$ cat config.mk
export PLATFORM = ihp-sg13g2
export DESIGN_NAME = jtdd_dwnld
export DESIGN_NICKNAME = d
export VERILOG_FILES = /design/src/rtl/jtdd_dwnld_pkg.sv /design/src/rtl/jtdd_dwnld_remap.sv /design/src/rtl/jtdd_dwnld.sv
export SDC_FILE = /design/constraint.sdc
export NUM_CORES = 1
export LEC_CHECK = 0
export ABC_AREA = 0
export BUFFER_PORTS_ARGS = -buffer_cell sg13g2_buf_2
export CORE_ASPECT_RATIO = 1.2
export CORE_MARGIN = 22
export CORE_UTILIZATION = 55
export DETAILED_ROUTE_END_ITERATION = 16
export MAX_ROUTING_LAYER = Metal4
export PLACE_DENSITY = 0.9
export SLEW_MARGIN = 10
export SYNTH_ARGS = -nofsm -noshare
export SYNTH_HDL_FRONTEND = slang
export SYNTH_SLANG_ARGS = --single-unit
$ cat constraint.sdc
create_clock -name clk -period 1.8 [get_ports clk]
set_clock_uncertainty 0.2 [all_clocks]
set_input_delay 0.45 -clock clk [delete_from_list [all_inputs] [get_ports clk]]
set_output_delay 0.45 -clock clk [all_outputs]
set_load 0.02 [all_outputs]
$ cat src/rtl/jtdd_dwnld_pkg.sv
`default_nettype none
// ============================================================================
//  Module      : jtdd_dwnld_pkg
//  Description : Shared memory-map constants, lane masks, FSM state encoding
//                and the pending-write record used by the download router.
//                Region offsets are byte offsets in the ROM file; SDRAM bases
//                are word addresses.
//  Revision    : 1.0 - initial release
// ============================================================================
package jtdd_dwnld_pkg;

    // ROM file byte offsets
    localparam logic [21:0] c_scr_start  = 22'h05_8000;  // scroll ROM, 2 x 64 kB halves
    localparam logic [21:0] c_obj_start  = 22'h07_8000;  // object ROM, 2 x 256 kB halves
    localparam logic [21:0] c_mcu_start  = 22'h0F_8000;  // MCU ROM, 16 kB
    localparam logic [21:0] c_prom_start = 22'h0F_C000;  // priority PROM, 256 B

    // SDRAM word bases
    localparam logic [21:0] c_scr_addr   = 22'h04_0000;
    localparam logic [21:0] c_obj_addr   = 22'h08_0000;
    localparam logic [21:0] c_mcu_addr   = 22'h0C_0000;

    // Active-low byte-lane masks
    localparam logic [1:0]  c_mask_lo    = 2'b10;
    localparam logic [1:0]  c_mask_hi    = 2'b01;
    localparam logic [1:0]  c_mask_none  = 2'b11;

    typedef enum logic [0:0] {
        ST_IDLE = 1'b0,
        ST_BUSY = 1'b1
    } dwnld_state_t;

    // One pending write. PROM entries carry the PROM address in addr[7:0].
    typedef struct packed {
        logic        is_prom;
        logic [21:0] addr;
        logic [7:0]  data;
        logic [1:0]  mask;
    } wr_entry_t;

    function automatic logic [1:0] lane_mask(input logic sel);
        return sel ? c_mask_hi : c_mask_lo;
    endfunction

endpackage : jtdd_dwnld_pkg
`default_nettype wire

$ cat src/rtl/jtdd_dwnld_remap.sv
`default_nettype none
// ============================================================================
//  Module      : jtdd_dwnld_remap
//  Description : Combinational address remapper. Converts a ROM file byte
//                offset into an SDRAM word address plus byte-lane select, or
//                flags it as a priority-PROM byte or an out-of-range byte.
//  Ports       : ioctl_addr [21:0] in  - byte offset in ROM file
//                word       [21:0] out - SDRAM word address (PROM: [7:0])
//                sel               out - lane select, 0 = low byte
//                is_prom           out - byte belongs to the priority PROM
//                is_drop           out - byte lies beyond the PROM
//  Revision    : 1.0 - initial release
// ============================================================================
module jtdd_dwnld_remap
    import jtdd_dwnld_pkg::*;
#(
    parameter logic [21:0] SCR_START  = c_scr_start,
    parameter logic [21:0] OBJ_START  = c_obj_start,
    parameter logic [21:0] MCU_START  = c_mcu_start,
    parameter logic [21:0] PROM_START = c_prom_start,
    parameter logic [21:0] SCR_ADDR   = c_scr_addr,
    parameter logic [21:0] OBJ_ADDR   = c_obj_addr,
    parameter logic [21:0] MCU_ADDR   = c_mcu_addr
) (
    input  logic [21:0] ioctl_addr,
    output logic [21:0] word,
    output logic        sel,
    output logic        is_prom,
    output logic        is_drop
);

    localparam logic [21:0] c_prom_end = PROM_START + 22'h100;

    // Region-relative offsets, each truncated to the bits its region uses.
    logic [16:0] w_scr_off;
    logic [18:0] w_obj_off;
    logic [13:0] w_mcu_off;
    logic [7:0]  w_prom_off;

    assign w_scr_off  = 17'(ioctl_addr - SCR_START);
    assign w_obj_off  = 19'(ioctl_addr - OBJ_START);
    assign w_mcu_off  = 14'(ioctl_addr - MCU_START);
    assign w_prom_off = 8'(ioctl_addr - PROM_START);

    always_comb begin
        word    = '0;
        sel     = 1'b0;
        is_prom = 1'b0;
        is_drop = 1'b0;
        if (ioctl_addr < SCR_START) begin
            // Linear regions: consecutive bytes fill one word
            word = {1'b0, ioctl_addr[21:1]};
            sel  = ioctl_addr[0];
        end else if (ioctl_addr < OBJ_START) begin
            // Second half of the scroll ROM lands in the high lane of the
            // same word as the first half.
            word = SCR_ADDR + {6'd0, w_scr_off[15:0]};
            sel  = w_scr_off[16];
        end else if (ioctl_addr < MCU_START) begin
            word = OBJ_ADDR + {4'd0, w_obj_off[17:0]};
            sel  = w_obj_off[18];
        end else if (ioctl_addr < PROM_START) begin
            word = MCU_ADDR + {9'd0, w_mcu_off[13:1]};
            sel  = w_mcu_off[0];
        end else if (ioctl_addr < c_prom_end) begin
            word    = {14'd0, w_prom_off};
            is_prom = 1'b1;
        end else begin
            is_drop = 1'b1;
        end
    end

endmodule : jtdd_dwnld_remap
`default_nettype wire

$ cat src/rtl/jtdd_dwnld.sv
`default_nettype none
// ============================================================================
//  Module      : jtdd_dwnld
//  Description : Download router. Turns the ioctl byte stream into SDRAM word
//                writes (prog_*) held until prog_rdy, and priority-PROM
//                strobes (prom_we). A one-deep skid buffer absorbs a byte
//                arriving while an SDRAM write is outstanding; further bytes
//                are dropped and counted.
//  Ports       : clk, rst_n                 - clock, async active-low reset
//                downloading, ioctl_addr,
//                ioctl_data, ioctl_wr       - download byte stream
//                prog_addr/data/mask/we     - SDRAM write request
//                prog_rdy                   - SDRAM write-done pulse
//                prom_we                    - PROM write strobe
//                dwnld_busy                 - download or writes pending
//                drop_cnt                   - saturating discarded-byte count
//  Revision    : 1.0 - initial release
// ============================================================================
module jtdd_dwnld
    import jtdd_dwnld_pkg::*;
#(
    parameter logic [21:0] SCR_START  = c_scr_start,
    parameter logic [21:0] OBJ_START  = c_obj_start,
    parameter logic [21:0] MCU_START  = c_mcu_start,
    parameter logic [21:0] PROM_START = c_prom_start,
    parameter logic [21:0] SCR_ADDR   = c_scr_addr,
    parameter logic [21:0] OBJ_ADDR   = c_obj_addr,
    parameter logic [21:0] MCU_ADDR   = c_mcu_addr
) (
    input  logic        clk,
    input  logic        rst_n,
    input  logic        downloading,
    input  logic [21:0] ioctl_addr,
    input  logic [7:0]  ioctl_data,
    input  logic        ioctl_wr,
    output logic [21:0] prog_addr,
    output logic [7:0]  prog_data,
    output logic [1:0]  prog_mask,
    output logic        prog_we,
    input  logic        prog_rdy,
    output logic        prom_we,
    output logic        dwnld_busy,
    output logic [7:0]  drop_cnt
);

    // ------------------------------------------------------------------
    // Address remap
    // ------------------------------------------------------------------
    logic [21:0] w_word;
    logic        w_sel;
    logic        w_is_prom;
    logic        w_is_drop;

    jtdd_dwnld_remap #(
        .SCR_START  (SCR_START),
        .OBJ_START  (OBJ_START),
        .MCU_START  (MCU_START),
        .PROM_START (PROM_START),
        .SCR_ADDR   (SCR_ADDR),
        .OBJ_ADDR   (OBJ_ADDR),
        .MCU_ADDR   (MCU_ADDR)
    ) u_remap (
        .ioctl_addr (ioctl_addr),
        .word       (w_word),
        .sel        (w_sel),
        .is_prom    (w_is_prom),
        .is_drop    (w_is_drop)
    );

    // Incoming byte packaged as a write record
    wr_entry_t w_in;
    always_comb begin
        w_in.is_prom = w_is_prom;
        w_in.addr    = w_word;
        w_in.data    = ioctl_data;
        w_in.mask    = w_is_prom ? c_mask_none : lane_mask(w_sel);
    end

    // ------------------------------------------------------------------
    // Registers
    // ------------------------------------------------------------------
    dwnld_state_t r_state;
    dwnld_state_t w_state_nxt;

    logic [21:0]  r_prog_addr;
    logic [7:0]   r_prog_data;
    logic [1:0]   r_prog_mask;
    logic         r_prog_we;
    logic         r_prom_we;
    wr_entry_t    r_skid;
    logic         r_skid_vld;
    logic [7:0]   r_drop_cnt;

    // Control decoded each cycle
    logic w_strobe;       // qualified byte strobe
    logic w_take;         // strobe for a byte that has somewhere to go
    logic w_prog_we_nxt;
    logic w_issue;        // load prog_addr/data/mask this cycle
    logic w_issue_skid;   // ... from the skid rather than the input
    logic w_prom_pulse;
    logic w_skid_load;
    logic w_skid_pop;
    logic w_drop;

    assign w_strobe = ioctl_wr & downloading;
    assign w_take   = w_strobe & ~w_is_drop;

    // ------------------------------------------------------------------
    // FSM: state register
    // ------------------------------------------------------------------
    always_ff @(posedge clk or negedge rst_n) begin
        if (!rst_n) begin
            r_state <= ST_IDLE;
        end else begin
            r_state <= w_state_nxt;
        end
    end

    // ------------------------------------------------------------------
    // FSM: next state and control
    // ------------------------------------------------------------------
    always_comb begin
        w_state_nxt   = r_state;
        w_prog_we_nxt = r_prog_we;
        w_issue       = 1'b0;
        w_issue_skid  = 1'b0;
        w_prom_pulse  = 1'b0;
        w_skid_load   = 1'b0;
        w_skid_pop    = 1'b0;
        w_drop        = w_strobe & w_is_drop;

        case (r_state)
            ST_IDLE: begin
                // prog_rdy is meaningless here and ignored
                if (w_take) begin
                    w_issue = 1'b1;
                    if (w_is_prom) begin
                        w_prom_pulse = 1'b1;
                    end else begin
                        w_prog_we_nxt = 1'b1;
                        w_state_nxt   = ST_BUSY;
                    end
                end
            end

            ST_BUSY: begin
                if (r_prog_we) begin
                    // Request outstanding: prog_addr/data/mask must not move,
                    // so PROM bytes queue in the skid too.
                    if (w_take) begin
                        if (!r_skid_vld) begin
                            w_skid_load = 1'b1;
                        end else begin
                            w_drop = 1'b1;
                        end
                    end
                    if (prog_rdy) begin
                        w_prog_we_nxt = 1'b0;
                        if (!(r_skid_vld || w_skid_load)) begin
                            w_state_nxt = ST_IDLE;
                        end
                    end
                end else begin
                    // Gap cycle after an acknowledge: drain the skid. It
                    // frees up this same cycle, so a new byte can refill it.
                    if (w_take) begin
                        w_skid_load = 1'b1;
                    end
                    if (r_skid_vld) begin
                        w_skid_pop   = 1'b1;
                        w_issue      = 1'b1;
                        w_issue_skid = 1'b1;
                        if (r_skid.is_prom) begin
                            w_prom_pulse = 1'b1;
                        end else begin
                            w_prog_we_nxt = 1'b1;
                        end
                    end
                    if ((!r_skid_vld || r_skid.is_prom) && !w_skid_load) begin
                        w_state_nxt = ST_IDLE;
                    end
                end
            end

            default: begin
                w_state_nxt   = ST_IDLE;
                w_prog_we_nxt = 1'b0;
            end
        endcase
    end

    // ------------------------------------------------------------------
    // Datapath: output capture, skid buffer, drop counter
    // ------------------------------------------------------------------
    always_ff @(posedge clk or negedge rst_n) begin
        if (!rst_n) begin
            r_prog_addr <= '0;
            r_prog_data <= '0;
            r_prog_mask <= c_mask_none;
            r_prog_we   <= 1'b0;
            r_prom_we   <= 1'b0;
            r_skid      <= '0;
            r_skid_vld  <= 1'b0;
            r_drop_cnt  <= '0;
        end else begin
            r_prog_we <= w_prog_we_nxt;
            r_prom_we <= w_prom_pulse;

            if (w_issue) begin
                if (w_issue_skid) begin
                    r_prog_addr <= r_skid.addr;
                    r_prog_data <= r_skid.data;
                    r_prog_mask <= r_skid.mask;
                end else begin
                    r_prog_addr <= w_in.addr;
                    r_prog_data <= w_in.data;
                    r_prog_mask <= w_in.mask;
                end
            end

            if (w_skid_load) begin
                r_skid     <= w_in;
                r_skid_vld <= 1'b1;
            end else if (w_skid_pop) begin
                r_skid_vld <= 1'b0;
            end

            if (w_drop && (r_drop_cnt != 8'hFF)) begin
                r_drop_cnt <= r_drop_cnt + 8'd1;
            end
        end
    end

    assign prog_addr  = r_prog_addr;
    assign prog_data  = r_prog_data;
    assign prog_mask  = r_prog_mask;
    assign prog_we    = r_prog_we;
    assign prom_we    = r_prom_we;
    assign drop_cnt   = r_drop_cnt;
    assign dwnld_busy = downloading | (r_state == ST_BUSY) | r_skid_vld;

endmodule : jtdd_dwnld
`default_nettype wire

== After elaboration in Yosys (flattened, before gate mapping) ==
Cells that the tools add are included.

* Bits in registers: 77
* Input bits: 35
* Logic and storage cells: 106

* Add/subtract/negate cells: 8
* $lt $le $gt $ge: 5
* Eq/ne operators: 3
* Muxes and demuxes: 63
* Bitwise gates (word level): 7
* Reduce and logical (&&, ||, !) cells: 8

{| class="wikitable"
|+ Operators by type and width
! operator !! number
|-
| 22-bit two-way mux || 5
|-
| 22-bit by 20-bit less-than comparator with 1-bit output, second input constant || 3
|-
| 1-bit two-way mux || 49
|-
| 22-bit by 19-bit less-than comparator with 1-bit output, second input constant || 2
|-
| 20-bit by 13-bit adder with 21-bit output, first input constant || 1
|-
| 20-bit by 18-bit adder with 21-bit output, first input constant || 1
|-
| 19-bit by 16-bit adder with 20-bit output, first input constant || 1
|-
| 19-bit subtractor, second input constant || 1
|-
| 17-bit subtractor, second input constant || 1
|-
| 8-bit two-way mux || 2
|-
| 14-bit by 1-bit subtractor with 14-bit output, second input constant || 1
|-
| 8-bit by 1-bit adder with 8-bit output, second input constant || 1
|-
| 8-bit != test, second input constant || 1
|-
| 1-bit case mux with 2 select lines || 4
|-
| 8-bit by 1-bit subtractor with 8-bit output, second input constant || 1
|-
| 2-bit two-way mux || 3
|-
| 2-bit != test, second input constant || 2
|-
| 1-bit AND || 3
|-
| 1-bit logical AND || 2
|-
| 1-bit zero test || 2
|-
| 1-bit logical OR || 2
|-
| 1-bit inverter || 2
|-
| 1-bit OR || 2
|-
| 2-bit AND reduction || 1
|-
| 2-bit nonzero test || 1
|}

== Logic depth before layout (Yosys ltp) ==
Gate-level depths: netlist (run 1).

* Depth in word-level cells: 16
* Gate-level depth with buffers: 8

== By module ==
Synthesis (run 1) repeated with hierarchy kept, for this count alone.

* Cells, all modules: 375
* Area total of the unflattened synthesis: 7556.9 um^2

{| class="wikitable"
|+ By module, submodules not included
! module !! instances !! cells an instance !! area an instance (um^2) !! seq. area each (um^2)
|-
| jtdd_dwnld || 1 || 254 || 6439.3 || 3772.1
|-
| jtdd_dwnld_remap || 1 || 121 || 1117.6 || 0.0
|}

== Worst setup path after synthesis (run 1) ==
No wires, ideal clock.

* Path kind: in2reg
* Start: in ioctl_addr[17]
* End: reg r_prog_addr[17] (netlist: prog_addr[17])
* Arrival time: 1.367 ns
* Required time: 1.462 ns
* Path slack: 0.095 ns
* Cell stages on the path: 8
* Path buffers: 3
* Path through: buf_4 > inv_2 > nor4_2 > a21o_1 > buf_2 > buf_2 > nor2_1 > a221oi_1

* Cells in the longest elaborated chain, start to end: 10
* Elaborated cells on any way between the ends: 21

{| class="wikitable"
|+ RTL lines
! element !! RTL line !! RTL
|-
| start: declaration || jtdd_dwnld.sv:33 || <nowiki>input logic [21:0] ioctl_addr,</nowiki>
|-
| parallel branches: the longest is 10 deep, another holds 20-bit by 18-bit adder with 21-bit output || n/a ||
|-
| end signal: assignment || jtdd_dwnld.sv:211 || <nowiki>r_prog_addr <= r_skid.addr;</nowiki>
|-
| end signal: assignment || jtdd_dwnld.sv:215 || <nowiki>r_prog_addr <= w_in.addr;</nowiki>
|-
| end: declaration || jtdd_dwnld.sv:85 || <nowiki>logic [21:0] r_prog_addr;</nowiki>
|}

Several ways; the timed one is not identified.
A chain may end at the register's enable or synchronous reset.

== Final worst setup path (run 1) ==
* Start: in ioctl_addr[13]
* End: reg r_skid[29] (netlist bit)

* Cells in the longest elaborated chain, start to end: 13
* Elaborated cells on any way between the ends: 30

{| class="wikitable"
|+ RTL lines
! element !! RTL line !! RTL
|-
| 22-bit by 20-bit less-than comparator with 1-bit output || jtdd_dwnld_remap.sv:65 || <nowiki>end else if (ioctl_addr < c_prom_end) begin</nowiki>
|-
| 1-bit two-way mux || jtdd_dwnld_remap.sv:65 ||
|-
| 1-bit two-way mux || jtdd_dwnld_remap.sv:62 || <nowiki>end else if (ioctl_addr < PROM_START) begin</nowiki>
|-
| 1-bit two-way mux || jtdd_dwnld_remap.sv:59 || <nowiki>end else if (ioctl_addr < MCU_START) begin</nowiki>
|-
| 1-bit two-way mux || jtdd_dwnld_remap.sv:54 || <nowiki>end else if (ioctl_addr < OBJ_START) begin</nowiki>
|-
| 1-bit two-way mux || jtdd_dwnld_remap.sv:50 || <nowiki>if (ioctl_addr < SCR_START) begin</nowiki>
|-
| 1-bit inverter || jtdd_dwnld.sv:106 || <nowiki>assign w_take = w_strobe & ~w_is_drop;</nowiki>
|-
| 1-bit AND || jtdd_dwnld.sv:106 ||
|-
| 1-bit two-way mux (on tied branches) || jtdd_dwnld.sv:166, jtdd_dwnld.sv:150 ||
|-
| 1-bit two-way mux || jtdd_dwnld.sv:147 || <nowiki>if (r_prog_we) begin</nowiki>
|-
| 1-bit two-way mux || jtdd_dwnld.sv:132 || <nowiki>case (r_state)</nowiki>
|-
| 1-bit two-way mux || jtdd_dwnld.sv:147 ||
|-
| 1-bit two-way mux || jtdd_dwnld.sv:132 ||
|-
| end signal: assignment || jtdd_dwnld.sv:222 || <nowiki>r_skid <= w_in;</nowiki>
|-
| end: declaration || jtdd_dwnld.sv:90 || <nowiki>wr_entry_t r_skid;</nowiki>
|}

Parallel ways exist; a longest one is shown, timed or not. The select of a mux whose other input is x is not followed.

==> results_tabular.tex, run 1 <==
\begin{tabular}{lr}
\hline
Metric & Value \\
\hline
\multicolumn{2}{l}{\textbf{Run status}} \\
Result of the run & complete, but fails checks \\
Failing checks & fanout limit \\
\multicolumn{2}{l}{\textbf{Yosys}} \\
Fraction of the yosys area taken by sequential cells & 53.9\% \\
Top flip-flop cell by instance count after synthesis & dfrbpq\_1 \\
Synthesized cell area & 0.00673 mm² \\
Library cells used by synthesis & 32 \\
Syn avg cell area & 16.7 µm² \\
Portion of synthesized cell area occupied by the leading cell type & 53.9\% \\
Total number of yosys warnings & 1 \\
Number of instances in the synthesized netlist & 402 \\
Net count after synthesis & 437 \\
Cell type with the highest aggregate area in the netlist & dfrbpq\_1 \\
Top-count cell post-synth & dfrbpq\_1 \\
Number of synthesized register bits & 74 \\
Cell types with the highest counts after synthesis & dfrbpq\_1, nor2\_1, inv\_1, o21ai\_1, nand2\_1 \\
Dominant cells by area after synthesis & dfrbpq\_1, nor2\_1, o21ai\_1, a22oi\_1, a221oi\_1 \\
\multicolumn{2}{l}{\textbf{GRT}} \\
Gr ovfl total & 0 \\
Number of global-route vias before repair & 3611 \\
Largest net degree at the start of global routing & 17 \\
Wire length of the first global-routing pass & 24300 µm \\
Total GRT Usage & 12.5\% \\
Number of antenna violations at the first check in global routing & 0 \\
\multicolumn{2}{l}{\textbf{Finish}} \\
Area of all placed cells without fillers & 0.00831 mm² \\
Area taken by flip-flops and latches & 0.00363 mm² \\
N\_diodes & 0 \\
Number of nets in the layout & 570 \\
Filler cell count & 514 \\
Layout cell share with drive strength beyond 1 & 22.8\% \\
Layout area overhead & 23.5\% \\
Utilization after layout & 70.3\% \\
Area occupied by multi-input gates & 0.00267 mm² \\
\multicolumn{2}{l}{\textbf{Drt}} \\
Starting DRT DRC Count & 239 \\
Final WL & 15300 µm \\
Detailed-router iteration count before antenna repair & 4 \\
Detail-routed via count per cell & 6.58 \\
Avg WL per Cell & 28.4 µm \\
DR DRC count & 0 \\
Number of nets with antenna violations after routing & 0 \\
Routed via count & 3547 \\
\multicolumn{2}{l}{\textbf{Placed design}} \\
Placer congestion estimate & 0.687 \\
Total of buffers placed on input and output ports & 76 \\
Half-perimeter wire length after placement & 11500 µm \\
Post-place instance area & 0.00788 mm² \\
\multicolumn{2}{l}{\textbf{Clock network}} \\
H-tree level count & 4 \\
Number of buffers inserted by post-CTS setup repair & 0 \\
TritonCTS clock tree & done \\
Hold-fix buffers at CTS & 0 \\
CTS clk-pin slew, worst paths & 0.03 ns \\
Number of clock sinks & 74 \\
CTS buffer count & 17 \\
Post-CTS sizing & 0 \\
Bufs on Longest Clock Path & 2 \\
Root buf cell & buf\_4 \\
Worst-skew pair later-pin latency & 0.33 ns \\
\multicolumn{2}{l}{\textbf{Critical path}} \\
Critical path data required time & 1.80 ns \\
Worst path top cell family by delay & buffers and inverters \\
Critical Path Sink Type & register \\
Critical Path Most Common Cell & buf\_2 \\
CP Launch Type & input pin \\
Critical Path, Cell by Cell & buf\_2, nor4\_1, buf\_2, nand2\_1, buf\_4, a21oi\_1, buf\_8, buf\_1, nand2b\_1, o21ai\_1 \\
Path type of the worst setup path & in -> reg \\
Buf+Inv Stages, Crit Path & 5 \\
Worst-path fanout max & 7 \\
Largest stage delay on the critical path & 0.21 ns \\
Crit path max-delay cell type & nor4\_1 \\
Arrival time worst endpoint & 1.60 ns \\
\multicolumn{2}{l}{\textbf{Job}} \\
Max capacitance violation total & 0 \\
\multicolumn{2}{l}{\textbf{Pwr}} \\
Worst IR drop on VDD & 4.93 mV \\
Power density relative to cell area & 611 mW/mm² \\
Leakage & 0.285 µW \\
Total power consumption of the routed design & 5070 µW \\
\multicolumn{2}{l}{\textbf{Floorplan}} \\
Starting utilization of the core area & 57.0\% \\
Number of top-level pins & 78 \\
Die height & 165 µm \\
Number of rows in the core area & 31 \\
Area of the die & 0.0239 mm² \\
Floorplan Core Area & 0.0118 mm² \\
Count of inserted tapcells & 0 \\
Die width & 145 µm \\
\multicolumn{2}{l}{\textbf{Min path}} \\
Class of the tightest hold or removal check & in -> reg \\
\multicolumn{2}{l}{\textbf{STA}} \\
Remaining max-slew budget at the tightest pin & 89.4\% \\
Total count of hold-check failures in the final report & 0 \\
Hold slack & 0.0727 ns \\
Total Negative Setup Slacks & 0 ns \\
Tmin final & 1.61 ns \\
Tcrit/Tclk final & 89.2\% \\
FMAX & 623 MHz \\
Max-slew violation count & 0 \\
Number of max-fanout violations in the final report & 1 \\
\# setup viols final & 0 \\
Transition time at the pin with the least slew margin & 0.265 ns \\
Setup repair after global routing missed its margin & no \\
\hline
\end{tabular}
==> cell usage in the layout, fill, tap and decap left out <==
master	n
or3_1	1
a21oi_1	22
nor2_1	45
buf_16	2
or4_1	1
inv_2	1
nor3_1	2
mux2_1	10
and3_1	3
buf_8	23
xnor2_1	2
a221oi_1	18
nor2_2	1
a22oi_1	25
buf_4	7
nand2b_1	10
nand3_1	22
nor4_1	1
nand3b_1	2
buf_1	38
buf_2	87
a21oi_2	1
xor2_1	5
dfrbpq_1	74
a21o_1	6
and2_1	27
nor4_2	1
nand4_1	6
nand2_1	28
tielo	1
or2_1	1
inv_1	36
o21ai_1	30
==> power by group <==
group	internal, µW	switching [µW]
Combinational	406	544
Clock	679	442
Sequential	2820	180
==> routing by layer <==
metal   up-vias  global-route usage, %  wire length, µm
Metal5        -                      -                0
Metal4        0                  0.341              887
Metal3      150                   12.8             6300
Metal2     1667                   24.4             8120
Metal1     1730                      -                -
==> registers in the layout, indices dropped and copies added (netlist names) <==
register	cells
prog_data	8
prog_mask	2
prog_addr	21
prog_we	1
r_skid_vld	1
r_state	1
r_skid	31
drop_cnt	8
prom_we	1
==> worst paths after layout <==
check | slack (ns) | startpoint | endpoint | depth (start not counted)
setup / recovery | 0.19 | ioctl_addr[13] | r_skid[29] | 10
hold / removal | 0.07 | prog_rdy | prog_we | 2
setup reg to reg | 0.35 | r_state | prog_data[3] | 6
hold reg to reg | 0.07 | prog_addr[20] | prog_addr[20] | 1
max in group asynchronous | 0.82 | rst_n | r_skid[26] | 3
min in group asynchronous | 0.17 | rst_n | prog_addr[20] | 1
==> kinds of logic (layout without fill, tap and decap cells) <==
family	Yosys count	in the layout	synth area share [%]
multiplexers	10	10	2.70
other	1	1	0.108
XOR/XNOR	7	7	1.51
AND/OR/NAND/NOR	151	151	19.2
flip-flops	74	74	53.9
AO/OA/AOI/OAI	102	102	16.3
buffers and inverters	57	194	6.31
==> final cells by class <==
cell class | count | area share (%)
Clock buffer | 17 | 4.72
Clock inverter | 6 | 0.393
Inverter | 31 | 2.05
Multi-Input combinational cell | 270 | 32.2
Sequential cell | 74 | 43.6
Tie cell | 1 | 0.0874
Timing Repair Buffer | 140 | 17.0
==> through the flow <==
step / instances / setup slack, ns
2_1_floorplan: 402 / 0.0953
3_3_place_gp: 516 / 0.0450
3_5_place_dp: 516 / -0.113
4_1_cts: 539 / 0.229
5_1_grt: 539 / 0.148
6_report: 539 / 0.194
No activity file was read; power rests on OpenSTA's default activity.
==> run 2, diff against run 1 <==
CTS_CLUSTER_SIZE = 8   (was unset)
REMOVE_ABC_BUFFERS = 1   (was unset)
==> run 2 against run 1 <==
The flow still finishes with violations (fanout limit). Global-route usage shrank 0.72 points. Register-to-register slack better by 0.07 ns. Combinational power decreased by 2.6%. Sequential power hardly changed. Sequential share of layout area about the same. Core utilization grew 0.077 points. Critical path depth unchanged. Flip-flop and latch count unchanged. Cell count increased by 2.0%. First-iteration DRC count is 17% lower. Critical path type unchanged. Largest cell class unchanged.
==> results_tabular.tex, run 2 (same netlist as run 1, synthesis figures left out) <==
\begin{tabular}{lr}
\hline
Metric & Value \\
\hline
\multicolumn{2}{l}{\textbf{Run status}} \\
Result of the run & complete, but fails checks \\
Failing checks & fanout limit \\
\multicolumn{2}{l}{\textbf{Clock network}} \\
Number of clock sinks & 74 (unchanged) \\
CTS clk-pin slew, worst paths & 0.03 ns (about the same) \\
TritonCTS clock tree & done \\
Hold-fix buffers at CTS & 0 (unchanged) \\
Worst-skew pair later-pin latency & 0.33 ns (about the same) \\
Bufs on Longest Clock Path & 2 (unchanged) \\
CTS buffer count & 17 (unchanged) \\
Number of buffers inserted by post-CTS setup repair & 0 (unchanged) \\
Root buf cell & buf\_4 \\
Post-CTS sizing & 0 (unchanged) \\
H-tree level count & 4 (unchanged) \\
\multicolumn{2}{l}{\textbf{Drt}} \\
Final WL & 14400 µm (-6.0\%) \\
Starting DRT DRC Count & 198 (-17\%) \\
Routed wire length on Metal3 & 5880 µm (-6.8\%) \\
Top Layer Used & Metal4 \\
Number of nets with antenna violations after routing & 0 (unchanged) \\
Metal4 WL post-DR & 780 µm (-12\%) \\
Avg WL per Cell & 26.2 µm (-7.9\%) \\
Routed via count & 3485 (-1.7\%) \\
DR DRC count & 0 (unchanged) \\
Detail-routed via count per cell & 6.34 (-3.7\%) \\
Metal2 wire length & 7740 µm (-4.7\%) \\
Detailed-router iteration count before antenna repair & 4 (unchanged) \\
\multicolumn{2}{l}{\textbf{STA}} \\
\# setup viols final & 0 (unchanged) \\
Remaining max-slew budget at the tightest pin & 88.6\% (-0.81 points) \\
Setup repair after global routing missed its margin & no \\
Worst-case setup margin in the final layout & 0.287 ns (+0.0923 ns) \\
FMAX & 661 MHz (+6.1\%) \\
Number of max-fanout violations in the final report & 1 (unchanged) \\
Total count of hold-check failures in the final report & 0 (unchanged) \\
Tmin final & 1.51 ns (-0.0923 ns) \\
Transition time at the pin with the least slew margin & 0.285 ns (+0.0202 ns) \\
Tcrit/Tclk final & 84.1\% (-5.1 points) \\
Max-slew violation count & 0 (unchanged) \\
\multicolumn{2}{l}{\textbf{Placed design}} \\
Worst Setup Slack post-DPL & -0.0334 ns (+0.0797 ns) \\
Post-place instance area & 0.00789 mm² (+0.12\%) \\
Half-perimeter wire length after placement & 11400 µm (-0.34\%) \\
Placer congestion estimate & 0.653 (-5.0\%) \\
Total of buffers placed on input and output ports & 76 (unchanged) \\
\multicolumn{2}{l}{\textbf{Critical path}} \\
CP Launch Type & input pin \\
Path type of the worst setup path & in -> reg \\
Arrival time worst endpoint & 1.51 ns (-0.09 ns) \\
Critical path data required time & 1.80 ns (about the same) \\
Critical Path Sink Type & register \\
Worst-path fanout max & 8 (+1) \\
\multicolumn{2}{l}{\textbf{GRT}} \\
Number of antenna violations at the first check in global routing & 0 (unchanged) \\
Number of global-route vias before repair & 3484 (-3.5\%) \\
Gr ovfl total & 0 (unchanged) \\
Largest net degree at the start of global routing & 17 (unchanged) \\
Wire length of the first global-routing pass & 22700 µm (-6.3\%) \\
Total GRT Usage & 11.8\% (-0.72 points) \\
\multicolumn{2}{l}{\textbf{Finish}} \\
Layout cell share with drive strength beyond 1 & 22.0\% (-0.82 points) \\
Commonest cells after routing, fill and taps aside & buf\_2, dfrbpq\_1, buf\_1 \\
Number of nets in the layout & 581 (+1.9\%) \\
Most common cell after layout, fill and taps aside & buf\_2 \\
Max reg flops & 31 (unchanged) \\
Utilization after layout & 70.4\% (+0.077 points) \\
N\_diodes & 0 (unchanged) \\
Register with the most flip-flops & r\_skid \\
Layout area overhead & 23.6\% \\
Area of all placed cells without fillers & 0.00832 mm² (+0.11\%) \\
\multicolumn{2}{l}{\textbf{Job}} \\
Max capacitance violation total & 0 (unchanged) \\
\multicolumn{2}{l}{\textbf{Floorplan}} \\
Die width & 145 µm (unchanged) \\
Count of inserted tapcells & 0 (unchanged) \\
Number of top-level pins & 78 (unchanged) \\
Floorplan Core Area & 0.0118 mm² (unchanged) \\
Area of the die & 0.0239 mm² (unchanged) \\
Die height & 165 µm (unchanged) \\
Number of rows in the core area & 31 (unchanged) \\
Starting utilization of the core area & 57.0\% (unchanged) \\
\multicolumn{2}{l}{\textbf{Min path}} \\
Class of the tightest hold or removal check & in -> reg \\
\multicolumn{2}{l}{\textbf{Pwr}} \\
Worst IR drop on VDD & 6.60 mV (+34\%) \\
Power density relative to cell area & 606 mW/mm² (-0.73\%) \\
Leakage & 0.280 µW (-1.9\%) \\
Total power consumption of the routed design & 5040 µW (-0.62\%) \\
\hline
\end{tabular}
-- run 2: area by class of cell --
cell class,instances,area [µm²]
Sequential cell,74,3630
Fill cell,535,3500
Multi-Input combinational cell,270,2670
Timing Repair Buffer,151,1420
Clock buffer,17,392
Inverter,31,171
Clock inverter,6,32.7
Tie cell,1,7.26
-- run 2: final timing paths --
check / start / endpoint / slack, ns / depth (start not counted)
min in group asynchronous: rst_n / drop_cnt[1] / 0.16 / 1
hold reg to reg: prog_addr[20] / prog_addr[20] / 0.08 / 1
max in group asynchronous: rst_n / prog_data[2] / 0.84 / 3
setup reg to reg: r_state / prog_data[4] / 0.42 / 6
hold / removal: prog_rdy / prog_we / 0.07 / 2
setup / recovery: ioctl_addr[13] / r_skid[28] / 0.29 / 10
-- run 2: metrics by stage --
| step | hold WS (ns) | setup TNS (ns) | instances |
|---|---|---|---|
| detailed placement | 0.0637 | -0.135 | 527 |
| global route | 0.0368 | 0 | 550 |
| finish | 0.0672 | 0 | 550 |
| CTS | 0.0547 | 0 | 550 |
| global placement | 0.0652 | 0 | 527 |
| floorplan | 0.0691 | -30.64 | 376 |
-- run 2: report_power, final --
group          total (µW)  switching (µW)  internal, µW
clock network        1120             436           679
registers            3000             178          2820
logic                 925             521           404
total                5040            1140          3910
-- run 2: critical path: stages --
cell	delay [ns]
buf_2	0.06
nor4_1	0.14
buf_2	0.11
nand2_1	0.11
buf_1	0.10
a21oi_1	0.11
buf_4	0.16
buf_1	0.12
nand2_1	0.08
o21ai_1	0.06
-- run 2: layer usage --
metal   up-vias  global-route usage [%]
Metal1     1756                       -
Metal3      128                    11.8
Metal4        0                   0.100
Metal2     1601                    23.5
Metal5        -                       -
==> run 3, diff against run 2 <==
CORE_UTILIZATION = 50   (was 55)
PLACE_DENSITY = 0.87   (was 0.9)
clock period = 1.35 ns   (was 1.8 ns; I/O delays follow)
==> run 3 against run 2 <==
The flow still finishes with violations (fanout limit). Core utilization shrank 3.0 points. Routed wire length grew 10%. First-iteration DRC count grew 22%. Global-route usage shrank 0.058 points. Total power grew 36%. Clock power grew 33%. Register-to-register slack lost 0.39 ns. Sequential share of layout area shrank 2.7 points. Combinational power grew 48%. Setup slack lost 0.27 ns. Count of clock-buffer cells in the layout is the same. Flip-flop and latch count is the same. Critical path type is now reg -> out.
==> results_tabular.tex, run 3 (same netlist as run 1, synthesis figures left out) <==
\begin{tabular}{lr}
\hline
Metric & Value \\
\hline
\multicolumn{2}{l}{\textbf{GRT}} \\
Gr ovfl total & 0 (unchanged) \\
Number of antenna violations at the first check in global routing & 0 (unchanged) \\
Total GRT Usage & 11.8\% (-0.058 points) \\
Number of global-route vias before repair & 3511 (+0.77\%) \\
Wire length of the first global-routing pass & 23700 µm (+4.4\%) \\
Largest net degree at the start of global routing & 17 (unchanged) \\
\multicolumn{2}{l}{\textbf{Floorplan}} \\
Number of rows in the core area & 33 (+6.5\%) \\
Number of top-level pins & 78 (unchanged) \\
Floorplan Core Area & 0.0132 mm² (+12\%) \\
Count of inserted tapcells & 0 (unchanged) \\
Area of the die & 0.0256 mm² (+7.1\%) \\
Die height & 171 µm (+3.6\%) \\
Die width & 150 µm (+3.4\%) \\
Starting utilization of the core area & 51.1\% (-5.9 points) \\
\multicolumn{2}{l}{\textbf{Pwr}} \\
Power density relative to cell area & 773 mW/mm² (+27\%) \\
Total power consumption of the routed design & 6860 µW (+36\%) \\
Leakage & 0.339 µW (+21\%) \\
Worst IR drop on VDD & 9.97 mV (+51\%) \\
\multicolumn{2}{l}{\textbf{Placed design}} \\
Half-perimeter wire length after placement & 12200 µm (+7.0\%) \\
Placer congestion estimate & 0.631 (-3.3\%) \\
Total of buffers placed on input and output ports & 76 (unchanged) \\
Worst Setup Slack post-DPL & -0.391 ns (-0.358 ns) \\
\multicolumn{2}{l}{\textbf{STA}} \\
Remaining max-slew budget at the tightest pin & 90.9\% (+2.3 points) \\
Total count of hold-check failures in the final report & 0 (unchanged) \\
Number of max-fanout violations in the final report & 1 (unchanged) \\
Tcrit/Tclk final & 98.6\% \\
Hold slack & 0.0715 ns (+0.00433 ns) \\
Transition time at the pin with the least slew margin & 0.228 ns (-0.0575 ns) \\
Max-slew violation count & 0 (unchanged) \\
Tmin final & 1.33 ns \\
FMAX & 751 MHz \\
Worst-case setup margin in the final layout & 0.0186 ns (-0.268 ns) \\
\# setup viols final & 0 (unchanged) \\
Setup repair after global routing missed its margin & yes \\
\multicolumn{2}{l}{\textbf{Drt}} \\
Detailed-router iteration count before antenna repair & 5 (+1) \\
Avg WL per Cell & 26.9 µm (+2.9\%) \\
DR DRC count & 0 (unchanged) \\
Final WL & 15900 µm (+10\%) \\
Detail-routed via count per cell & 6.31 (-0.49\%) \\
Routed via count & 3714 (+6.6\%) \\
Number of nets with antenna violations after routing & 0 (unchanged) \\
Starting DRT DRC Count & 241 (+22\%) \\
\multicolumn{2}{l}{\textbf{Finish}} \\
Area taken by flip-flops and latches & 0.00363 mm² (+0.10\%) \\
Area occupied by multi-input gates & 0.00271 mm² (+1.3\%) \\
Max reg flops & 31 (unchanged) \\
Filler cell count & 609 (+14\%) \\
Layout area overhead & 31.9\% \\
Most common cell after layout, fill and taps aside & buf\_2 \\
Commonest cells after routing, fill and taps aside & buf\_2, dfrbpq\_1, buf\_1 \\
Register with the most flip-flops & r\_skid \\
N\_diodes & 0 (unchanged) \\
Layout cell share with drive strength beyond 1 & 25.6\% (+3.6 points) \\
Number of nets in the layout & 620 (+6.7\%) \\
\multicolumn{2}{l}{\textbf{Clock network}} \\
TritonCTS clock tree & done \\
H-tree level count & 4 (unchanged) \\
CTS clk-pin slew, worst paths & 0.03 ns (about the same) \\
CTS buffer count & 17 (unchanged) \\
Root buf cell & buf\_4 \\
Number of clock sinks & 74 (unchanged) \\
Bufs on Longest Clock Path & 2 (unchanged) \\
Worst-skew pair later-pin latency & 0.33 ns (about the same) \\
\multicolumn{2}{l}{\textbf{Critical path}} \\
CP Launch Type & register \\
Critical Path Sink Type & output port \\
Arrival time worst endpoint & 0.79 ns (-0.72 ns) \\
Path type of the worst setup path & reg -> out \\
Critical path data required time & 0.81 ns (-0.99 ns) \\
Worst-path fanout max & 6 (-2) \\
\multicolumn{2}{l}{\textbf{Job}} \\
Max capacitance violation total & 0 (unchanged) \\
\multicolumn{2}{l}{\textbf{Min path}} \\
Class of the tightest hold or removal check & reg -> reg \\
\multicolumn{2}{l}{\textbf{Run status}} \\
Failing checks & fanout limit \\
Result of the run & complete, but fails checks \\
\hline
\end{tabular}
-- run 3: changes by cell type in the layout (fill, tap and decap cells not counted), sizes merged --
cell         previous run  this run
buf                   168       198
dlygate4sd3             0         9
-- run 3: metal layers --
layer | GRT usage, % | vias up | wire length (µm)
Metal1 | - | 1827 | -
Metal2 | 23.7 | 1688 | 8690
Metal3 | 11.2 | 199 | 6090
Metal4 | 0.494 | 0 | 1090
Metal5 | - | - | 0
-- run 3: stage by stage --
step	TNS [ns]	cells	instance area, µm²	utilization (%)
after global placement	-21.08	550	8130	61.7
final	0	589	8870	67.4
after floorplan	-53.91	376	6470	-
after global routing	-0.110	589	8870	67.4
after detailed placement	-23.02	550	8130	61.7
after CTS	0	581	8700	66.1
-- run 3: worst paths after layout --
path	from	end	slack [ns]	cells after the start
max	r_state	dwnld_busy	0.02	2
min	prog_addr[20]	prog_addr[20]	0.07	1
max reg2reg	r_skid_vld	r_skid[28]	0.03	7
min reg2reg	prog_addr[20]	prog_addr[20]	0.07	1
max in group asynchronous	rst_n	r_skid[0]	0.58	3
min in group asynchronous	rst_n	prog_addr[4]	0.16	2
-- run 3: worst max-delay path, cell delays in order, from the launching register on --
cell,delay (ns)
dfrbpq_2,0.20
or3_1,0.17
buf_8,0.09
-- run 3: cell type report --
| class | instances | area share, % |
|---|---|---|
| flip-flops and latches | 74 | 40.9 |
| multi-input cells | 270 | 30.5 |
| repair buffers | 190 | 21.8 |
| clock buffers | 17 | 4.42 |
| inverters | 31 | 1.92 |
| clock inverters | 6 | 0.368 |
| tie cells | 1 | 0.0818 |
-- run 3: repair_timing --
action	CTS	global route
endpoints found under the hold margin	11	1
pin swaps	1	6
hold buffers	8	1
gates resized for setup	5	14
setup endpoints to repair	19	45
setup buffers	0	7
-- run 3: power breakdown --
group	switching [µW]	total, µW	internal, µW
combinational	761	1370	606
sequential	229	4000	3770
clock	588	1490	906
total	1580	6860	5280
